**config.mk**
```make
export PLATFORM = asap7
export DESIGN_NAME = uart_rx
export DESIGN_NICKNAME = d
export VERILOG_FILES = /design/src/rtl/uart_pkg.sv /design/src/rtl/uart_baud_tick.sv /design/src/rtl/uart_rx.sv
export SDC_FILE = /design/constraint.sdc
export NUM_CORES = 1
export LEC_CHECK = 0
export BUFFER_PORTS_ARGS = -buffer_cell BUFx2_ASAP7_75t_R
export CORE_MARGIN = 1.2
export CORE_UTILIZATION = 50
export CORNER = BC
export CTS_CLUSTER_DIAMETER = 5
export DETAILED_ROUTE_END_ITERATION = 10
export GPL_ROUTABILITY_DRIVEN = 0
export PLACE_DENSITY = 0.72
export SYNTH_ARGS = -nofsm -noshare
export SYNTH_HDL_FRONTEND = slang
export SYNTH_SLANG_ARGS = --single-unit
```
**constraint.sdc**
```tcl
# times in ps, capacitances in fF
create_clock -name fast_clk -period 217 [get_ports fast_clk]
set_clock_uncertainty 10 [all_clocks]
set_input_delay 65.1 -clock fast_clk [delete_from_list [all_inputs] [get_ports fast_clk]]
set_output_delay 65.1 -clock fast_clk [all_outputs]
set_load 3 [all_outputs]
```
**src/rtl/uart_pkg.sv**
```systemverilog
// Shared UART constants: FSM state encoding, oversampling ratio and the
// mid-bit sample point. Reused by both the receiver and the transmitter.
package uart_pkg;

  // Oversample ticks per bit and the tick that lands in the middle of a bit.
  localparam int unsigned OVS      = 16;
  localparam int unsigned MID_TICK = 8;

  // Oversample counter values at which decisions are taken (counter is 0-based).
  localparam logic [3:0] OVS_LAST = 4'(OVS - 1);
  localparam logic [3:0] OVS_MID  = 4'(MID_TICK - 1);

  // Index of the final data bit in an 8N1 frame.
  localparam logic [2:0] LAST_BIT = 3'd7;

  typedef enum logic [2:0] {
    ST_IDLE  = 3'd0,
    ST_START = 3'd1,
    ST_DATA  = 3'd2,
    ST_STOP  = 3'd3,
    ST_BREAK = 3'd4
  } uart_state_e;

  // LSB-first reception: each new bit enters at the MSB and the register
  // shifts right, so after eight bits the first one sits in bit 0.
  function automatic logic [7:0] shift_in_lsb_first(input logic [7:0] sr,
                                                    input logic       bit_in);
    return {bit_in, sr[7:1]};
  endfunction

endpackage

```
**src/rtl/uart_baud_tick.sv**
```systemverilog
// Oversample tick generator: one-cycle tick every OVS_DIV fast_clk cycles.
// A synchronous clear restarts the period so bit timing can be aligned to
// an external event such as a start-bit falling edge.
module uart_baud_tick #(
  parameter int unsigned OVS_DIV = 130
) (
  input  logic fast_clk,
  input  logic rst,
  input  logic clear,
  output logic tick
);

  localparam int unsigned CW = $clog2(OVS_DIV);
  localparam logic [CW-1:0] CNT_MAX = CW'(OVS_DIV - 1);

  logic [CW-1:0] cnt_q;
  logic [CW-1:0] cnt_d;

  // Next count: restart on clear, wrap after the last count, else advance.
  always_comb begin
    cnt_d = cnt_q;
    if (clear) begin
      cnt_d = {CW{1'b0}};
    end else if (cnt_q == CNT_MAX) begin
      cnt_d = {CW{1'b0}};
    end else begin
      cnt_d = cnt_q + CW'(1);
    end
  end

  // Counter register.
  always_ff @(posedge fast_clk or negedge rst) begin
    if (!rst) begin
      cnt_q <= {CW{1'b0}};
    end else begin
      cnt_q <= cnt_d;
    end
  end

  // The tick is suppressed in a clear cycle so the new period starts clean.
  assign tick = (cnt_q == CNT_MAX) && !clear;

endmodule

```
**src/rtl/uart_rx.sv**
```systemverilog
// 8N1 UART receiver with 16x oversampling. Recovers one byte per frame,
// strobes valid for a good stop bit and frame_err for a low stop bit, then
// waits in BREAK for the line to return high before accepting a new start.
module uart_rx
  import uart_pkg::*;
#(
  parameter int unsigned OVS_DIV = 130
) (
  input  logic       fast_clk,
  input  logic       rst,
  input  logic       rx,
  output logic [7:0] data,
  output logic       valid,
  output logic       frame_err,
  output logic       busy
);

  logic        sync1_q;
  logic        sync2_q;
  logic        rx_s;

  uart_state_e state_q, state_d;
  logic [3:0]  ovs_q, ovs_d;
  logic [2:0]  bit_q, bit_d;
  logic [7:0]  shift_q, shift_d;
  logic [7:0]  data_q, data_d;
  logic        valid_q, valid_d;
  logic        ferr_q, ferr_d;
  logic        busy_q, busy_d;

  logic        clear_s;
  logic        tick_s;

  assign rx_s = sync2_q;

  // A start candidate restarts the tick period so sampling tracks the edge.
  assign clear_s = (state_q == ST_IDLE) && !rx_s;

  uart_baud_tick #(
    .OVS_DIV(OVS_DIV)
  ) u_tick (
    .fast_clk(fast_clk),
    .rst     (rst),
    .clear   (clear_s),
    .tick    (tick_s)
  );

  // Two-flop synchroniser for the asynchronous line; idles high.
  always_ff @(posedge fast_clk or negedge rst) begin
    if (!rst) begin
      sync1_q <= 1'b1;
      sync2_q <= 1'b1;
    end else begin
      sync1_q <= rx;
      sync2_q <= sync1_q;
    end
  end

  // Frame FSM: next state, counters, shift register and output strobes.
  always_comb begin
    state_d = state_q;
    ovs_d   = ovs_q;
    bit_d   = bit_q;
    shift_d = shift_q;
    data_d  = data_q;
    valid_d = 1'b0;
    ferr_d  = 1'b0;

    case (state_q)
      ST_IDLE: begin
        if (!rx_s) begin
          state_d = ST_START;
          ovs_d   = 4'd0;
        end else begin
          state_d = ST_IDLE;
        end
      end

      ST_START: begin
        if (tick_s) begin
          if (ovs_q == OVS_MID) begin
            if (rx_s) begin
              // Line went back high before mid start bit: a glitch.
              state_d = ST_IDLE;
            end else begin
              state_d = ST_DATA;
              ovs_d   = 4'd0;
              bit_d   = 3'd0;
            end
          end else begin
            ovs_d = ovs_q + 4'd1;
          end
        end else begin
          ovs_d = ovs_q;
        end
      end

      ST_DATA: begin
        if (tick_s) begin
          // 4-bit counter wraps naturally from 15 to 0 every bit period.
          ovs_d = ovs_q + 4'd1;
          if (ovs_q == OVS_LAST) begin
            shift_d = shift_in_lsb_first(shift_q, rx_s);
            bit_d   = bit_q + 3'd1;
            if (bit_q == LAST_BIT) begin
              state_d = ST_STOP;
            end else begin
              state_d = ST_DATA;
            end
          end else begin
            shift_d = shift_q;
          end
        end else begin
          ovs_d = ovs_q;
        end
      end

      ST_STOP: begin
        if (tick_s) begin
          ovs_d = ovs_q + 4'd1;
          if (ovs_q == OVS_LAST) begin
            if (rx_s) begin
              data_d  = shift_q;
              valid_d = 1'b1;
              state_d = ST_IDLE;
            end else begin
              // Low stop bit: report it, keep the previous byte, and wait
              // for the line to recover so a break is not read as frames.
              ferr_d  = 1'b1;
              state_d = ST_BREAK;
            end
          end else begin
            state_d = ST_STOP;
          end
        end else begin
          ovs_d = ovs_q;
        end
      end

      ST_BREAK: begin
        if (rx_s) begin
          state_d = ST_IDLE;
        end else begin
          state_d = ST_BREAK;
        end
      end

      default: begin
        state_d = ST_IDLE;
      end
    endcase

    busy_d = (state_d != ST_IDLE);
  end

  // State, datapath and registered outputs.
  always_ff @(posedge fast_clk or negedge rst) begin
    if (!rst) begin
      state_q <= ST_IDLE;
      ovs_q   <= 4'd0;
      bit_q   <= 3'd0;
      shift_q <= 8'h00;
      data_q  <= 8'h00;
      valid_q <= 1'b0;
      ferr_q  <= 1'b0;
      busy_q  <= 1'b0;
    end else begin
      state_q <= state_d;
      ovs_q   <= ovs_d;
      bit_q   <= bit_d;
      shift_q <= shift_d;
      data_q  <= data_d;
      valid_q <= valid_d;
      ferr_q  <= ferr_d;
      busy_q  <= busy_d;
    end
  end

  assign data      = data_q;
  assign valid     = valid_q;
  assign frame_err = ferr_q;
  assign busy      = busy_q;

endmodule

```
==> results of run 1 <==
-- metrics by stage --
stage / cell area, um^2 / setup TNS [ps] / utilization (%) / hold slack [ps]
floorplan: 30.3 / 0 / - / 20.8
global placement: 33.7 / 0 / 61.6 / 22.4
detailed placement: 33.7 / -2.67 / 61.6 / 22.4
CTS: 34.4 / 0 / 62.8 / 10.9
global route: 34.4 / 0 / 62.8 / 8.84
finish: 34.4 / 0 / 62.8 / 11.1
-- metal layers --
layer  wire length, um  vias up  GRT usage [%]
M1                   -      716              -
M2                 164     1004           11.8
M3                 241       82           13.0
M4                  34       10           1.80
M5                   8        0           1.44
M6                   0        0              0
M7                   0        -              0
-- logic make-up (layout without fill, tap and decap cells) --
family / Yosys count / count (layout) / synth area share (%)
AO/OA/AOI/OAI: 37 / 37 / 14.3
flip-flops: 39 / 39 / 51.6
buffers and inverters: 33 / 64 / 6.35
XOR/XNOR: 2 / 2 / 1.12
other: 1 / 39 / 0.153
AND/OR/NAND/NOR: 75 / 75 / 26.5
-- cell type report --
type                       count  area (um^2)  area share, %
multi-input combinational    114         12.0           35.0
inverter                      26         1.14           3.31
timing repair buffer          30         2.55           7.42
clock buffer                   6        0.437           1.27
clock inverter                 2        0.146          0.424
sequential                    39         14.8           43.0
tap                           54         1.57           4.58
tie                           39         1.71           4.96
-- synth_stat cells, drive strengths merged --
cell / count / area share (%)
AND2: 12 / 3.7
AND3: 12 / 3.7
AND4: 5 / 1.8
AND5: 3 / 2.4
AO21: 6 / 1.8
AO22: 1 / 0.46
AO31: 1 / 0.81
AO32: 1 / 0.41
AOI21: 9 / 3.7
BUF: 7 / 2.4
DFFASRHQN: 39 / 52
INV: 26 / 4.0
NAND2: 17 / 5.2
NAND3: 4 / 2.7
NOR2: 7 / 2.1
OA21: 11 / 3.9
OA211: 1 / 0.41
OAI21: 7 / 2.8
OR2: 4 / 1.2
OR3: 7 / 2.2
OR4: 2 / 0.71
OR5: 2 / 0.81
TIEHI: 1 / 0.15
XNOR2: 1 / 0.56
XOR2: 1 / 0.56
-- final timing paths --
path | startpoint | to | slack [ps] | depth (start not counted)
setup / recovery | u_tick.cnt_q[0] | busy | 5 | 6
hold / removal | rx | sync1_q | 11 | 1
setup reg to reg | u_tick.cnt_q[0] | busy | 5 | 6
hold reg to reg | sync1_q | rx_s | 22 | 1
max in group asynchronous | rst | data[0] | 117 | 2
min in group asynchronous | rst | ovs_q[1] | 25 | 1
-- worst max-delay path: cells and delay by family (launching register included) --
kind / cells / cell delay, ps
AOI/OAI and AO/OA: 1 / 18
buffers and inverters: 2 / 41
DFF: 1 / 60
and+or+nand+nor: 3 / 70
-- power by group --
part / switching, mW / internal, mW / leakage (nW)
clock: 0.0916 / 0.0422 / 0.359
sequential: 0.000888 / 0.158 / 4.04
combinational: 0.0128 / 0.00237 / 13.8
-- flip-flops by register name (all words and copies together), names as in the netlist --
signal / count
u_tick.cnt_q: 8
frame_err: 1
ovs_q: 4
data: 8
shift_q: 8
sync1_q: 1
valid: 1
bit_q: 3
rx_s: 1
state_q: 3
busy: 1
-- repair_timing --
action / CTS / global route
setup endpoints to repair: 12 / 0
resized for setup: 1 / 0
setup buffers: 1 / 0
endpoints found under the hold margin: 0 / 0
==> reports/summary.txt, run 1 <==
Worst vdd ir - 3.05 mV
Layout area overhead - 19.9%
Post-Syn Instances - 187
Remaining global-route overflow - 0
Pleak - 18.2 nW
Placeable Area - 54.7 um^2
Arrival time at the worst endpoint - 230 ps
DIE HEIGHT - 9.97 um
Fmax - 4710 MHz
Pwr/cell area - 8950 nW/um^2
Fin crit share - 97.9%
Nature of the critical path endpoint - flip-flop
Rows - 27
# fillers - 299
Final Slew Violations - 0
Reg clk slew, reported paths - 27 ps
First-pass iteration count of the detailed router - 3
Num ports - 14
Inserted Clock Buffers - 5
Flop and latch count out of synthesis - 39
Distinct cells, synth - 30
Clock Sinks - 39
Largest net degree at the start of global routing - 27
Mean Syn Cell Area - 0.153 um^2
CP Cell Sequence - INVx1 > AND5x2 > BUFx3 > AND3x1 > OA21x2 > OR3x2
Die width - 9.97 um
Starting density of the core - 52.4%
Antenna-violating nets left - 0
Final non-filler cell total - 310
Slowest stage delay, CP - 60 ps
Startpoint Class - flip-flop
Global-route wire length before repair - 748 um
Most frequent cells in the layout - DFFASRHQNx1 (39), TIEHIx1 (39), INVx1 (26), BUFx2 (19), NAND2x1 (17)
Crit-path max FO - 9
CTS root buffer - BUFx2
Htree depth - 2
Antenna Cells - 0
Worst EP required - 235 ps
Hold Path Class - in -> reg
Fraction of layout cells with a size suffix above 1 - 28.9%
Net count, final - 258
Die area - 99.5 um^2
Crit path max-delay cell type - DFFASRHQNx1
Final setup vio count - 0
Hold Violations, Final - 0
Port Buf Inserts - 13
Sequential fraction of the synthesis area - 51.6%
Slew HR - 72.4%
Vias per inst - 5.85
All-Layer GR Usage - 5.82%
Syn Std Cell Area - 28.7 um^2
Cts hold-fix bufs - 0
Least-Margin Pin Slew - 88.2 ps
CTS tree - done
Fin crit period - 212 ps
Pre-CTS setup slack - -2.66 ps
DR WL/cell - 1.45 um
Worst setup path class - reg -> reg
Outcome - finished clean
DRC errors left - 0
# Max-Cap Violations - 0
DPL Wire Length - 333 um
Placed instance count - 301
Via count of the routed design - 1812
Final worst slack - 4.53 ps
Worst-Skew Late Latency - 40 ps
Drt initial violations - 48
Routed wire length - 448 um
YS warnings - 1
Vias in the first global route - 1723
RSZ-0062 raised after global routing - false
Power Total - 308 uW
Clock Tree Buf Depth - 2
Power figures use the tool's default switching activity.
==> run 2, diff against run 1 <==
--- a/config.mk
+++ b/config.mk
@@ -12,7 +12,7 @@
 export CTS_CLUSTER_DIAMETER = 5
 export DETAILED_ROUTE_END_ITERATION = 10
 export GPL_ROUTABILITY_DRIVEN = 0
-export PLACE_DENSITY = 0.72
+export PLACE_DENSITY = 0.7
 export SYNTH_ARGS = -nofsm -noshare
 export SYNTH_HDL_FRONTEND = slang
 export SYNTH_SLANG_ARGS = --single-unit
==> constraint.sdc (replaced) <==
# times in ps, capacitances in fF
create_clock -name fast_clk -period 215 [get_ports fast_clk]
set_clock_uncertainty 10 [all_clocks]
set_input_delay 64.5 -clock fast_clk [delete_from_list [all_inputs] [get_ports fast_clk]]
set_output_delay 64.5 -clock fast_clk [all_outputs]
set_load 3 [all_outputs]
==> reports/summary.txt, run 2 (synthesis results as in run 1) <==
Global-route wire length before repair - 745 um (was 748 um)
Most frequent cells in the layout - DFFASRHQNx1 (39), TIEHIx1 (39), INVx1 (26), BUFx2 (18), NAND2x1 (17) (was DFFASRHQNx1 (39), TIEHIx1 (39), INVx1 (26), BUFx2 (19), NAND2x1 (17))
Antenna Cells - 0 (unchanged)
RSZ-0062 raised after global routing - false (unchanged)
DIE HEIGHT - 9.97 um (unchanged)
First-pass iteration count of the detailed router - 2 (was 3)
Register-to-register setup slack - 8 ps (was 5 ps)
Startpoint Class - flip-flop (unchanged)
DR WL/cell - 1.44 um (was 1.45 um)
Worst-Skew Late Latency - 40 ps (about the same)
Worst Setup SP - u_tick.cnt_q[3] (was u_tick.cnt_q[0])
Fmax - 4830 MHz (was 4710 MHz)
Via count of the routed design - 1834 (was 1812)
Power Total - 395 uW (was 308 uW)
Antenna-violating nets left - 0 (unchanged)
Multi-input logic area - 12.0 um^2 (about the same)
Pwr/cell area - 11200 nW/um^2 (was 8950 nW/um^2)
DPL Wire Length - 345 um (was 333 um)
Final setup vio count - 0 (unchanged)
Layout area overhead - 22.5% (was 19.9%)
Nature of the critical path endpoint - flip-flop (unchanged)
Fraction of layout cells with a size suffix above 1 - 29.1% (was 28.9%)
Clock Tree Buf Depth - 2 (unchanged)
Final setup TNS - 0 ps (unchanged)
Slowest stage delay, CP - 46 ps (was 60 ps)
# Max-Cap Violations - 0 (unchanged)
Vias in the first global route - 1681 (was 1723)
Worst reg2reg endpoint - u_tick.cnt_q[7] (was busy)
Crit-path max FO - 4 (was 9)
Routed wire length - 448 um (unchanged)
Vias per inst - 5.88 (was 5.85)
Port Buf Inserts - 13 (unchanged)
Least-Margin Pin Slew - 60.6 ps (was 88.2 ps)
Cts hold-fix bufs - 0 (unchanged)
Outcome - finished clean (unchanged)
Drt initial violations - 55 (was 48)
Post-CTS setup buffers - 0 (was 1)
Fin crit share - 96.2% (was 97.9%)
Slew HR - 81.1% (was 72.4%)
Hold Path Class - in -> reg (unchanged)
Arrival time at the worst endpoint - 223 ps (was 230 ps)
FF+latch area - 14.8 um^2 (unchanged)
Net count, final - 260 (was 258)
Die width - 9.97 um (unchanged)
Reg clk slew, reported paths - 27 ps (about the same)
Clock Sinks - 39 (unchanged)
CP endpoint - u_tick.cnt_q[7] (was busy)
Reg2Reg Depth - 6 (unchanged)
Post-CTS sizing - 0 (was 1)
Worst EP required - 232 ps (was 235 ps)
WHS - 11.2 ps (was 11.1 ps)
Placeable Area - 54.7 um^2 (unchanged)
DRC errors left - 0 (unchanged)
# fillers - 280 (was 299)
CTS tree - done (unchanged)
Inserted Clock Buffers - 5 (unchanged)
Rows - 27 (unchanged)
CTS root buffer - BUFx2 (unchanged)
Fin crit period - 207 ps (was 212 ps)
Hold Violations, Final - 0 (unchanged)
Htree depth - 2 (unchanged)
Crit path max-delay cell type - DFFASRHQNx1 (unchanged)
Largest net degree at the start of global routing - 23 (was 27)
Pleak - 19.3 nW (was 18.2 nW)
All-Layer GR Usage - 5.85% (was 5.82%)
CP Cell Sequence - BUFx3 > OR4x1 > OR2x2 > OR3x1 > XNOR2x2 > AND3x1 (was INVx1 > AND5x2 > BUFx3 > AND3x1 > OA21x2 > OR3x2)
Num ports - 14 (unchanged)
Worst setup path class - reg -> reg (unchanged)
R2r startpoint - u_tick.cnt_q[3] (was u_tick.cnt_q[0])
Starting density of the core - 52.4% (unchanged)
Remaining global-route overflow - 0 (unchanged)
Final Slew Violations - 0 (unchanged)
Worst vdd ir - 3.71 mV (was 3.05 mV)
Die area - 99.5 um^2 (unchanged)
[run 2: area by class of cell]
cell class / instances / share of cell area, %
repair buffers: 32 / 8.09
clock buffers: 8 / 3.03
flip-flops and latches: 39 / 42.1
inverters: 26 / 3.24
well taps: 54 / 4.48
tie cells: 39 / 4.85
multi-input cells: 114 / 34.2
[run 2: how the worst min path moves through the flow]
stage,from,depth (start not counted),to,slack [ps]
3_3_place_gp,sync1_q,1,rx_s,21
4_1_cts,rx,1,sync1_q,10
5_1_grt,rx,1,sync1_q,9
3_5_place_dp,sync1_q,1,rx_s,21
2_1_floorplan,sync1_q,1,rx_s,21
6_report,rx,1,sync1_q,11
[run 2: stage by stage]
step	util, %	setup slack [ps]	instance area (um^2)	cells
3_3_place_gp	62.3	13.8	34.1	304
4_1_cts	64.2	8.30	35.1	312
2_1_floorplan	-	1.26	30.3	225
3_5_place_dp	62.3	12.1	34.1	304
5_1_grt	64.2	2.42	35.1	312
6_report	64.2	8.07	35.1	312
[run 2: critical path: cells and delay by family, from the launching register on]
family        cells  cell delay [ps]
xor+xnor          1               22
buf+inv           1               17
flops             1               46
simple gates      4              100
[run 2: routing by layer]
layer / GRT usage, % / routed length, um / vias up / part of all wire [%]
M7: 0 / 0 / - / 0
M6: 0 / 0 / 0 / 0
M5: 1.53 / 8 / 0 / 1.8
M4: 2.04 / 30 / 11 / 6.7
M3: 12.4 / 236 / 73 / 53
M2: 12.4 / 172 / 1030 / 38
M1: - / - / 720 / -
[run 2: where the power goes]
| part | internal (mW) | switching (mW) | leakage [nW] | total [mW] |
|---|---|---|---|---|
| clock network | 0.126 | 0.0931 | 0.902 | 0.219 |
| registers | 0.159 | 0.000492 | 4.04 | 0.160 |
| logic | 0.00281 | 0.0132 | 14.3 | 0.0161 |
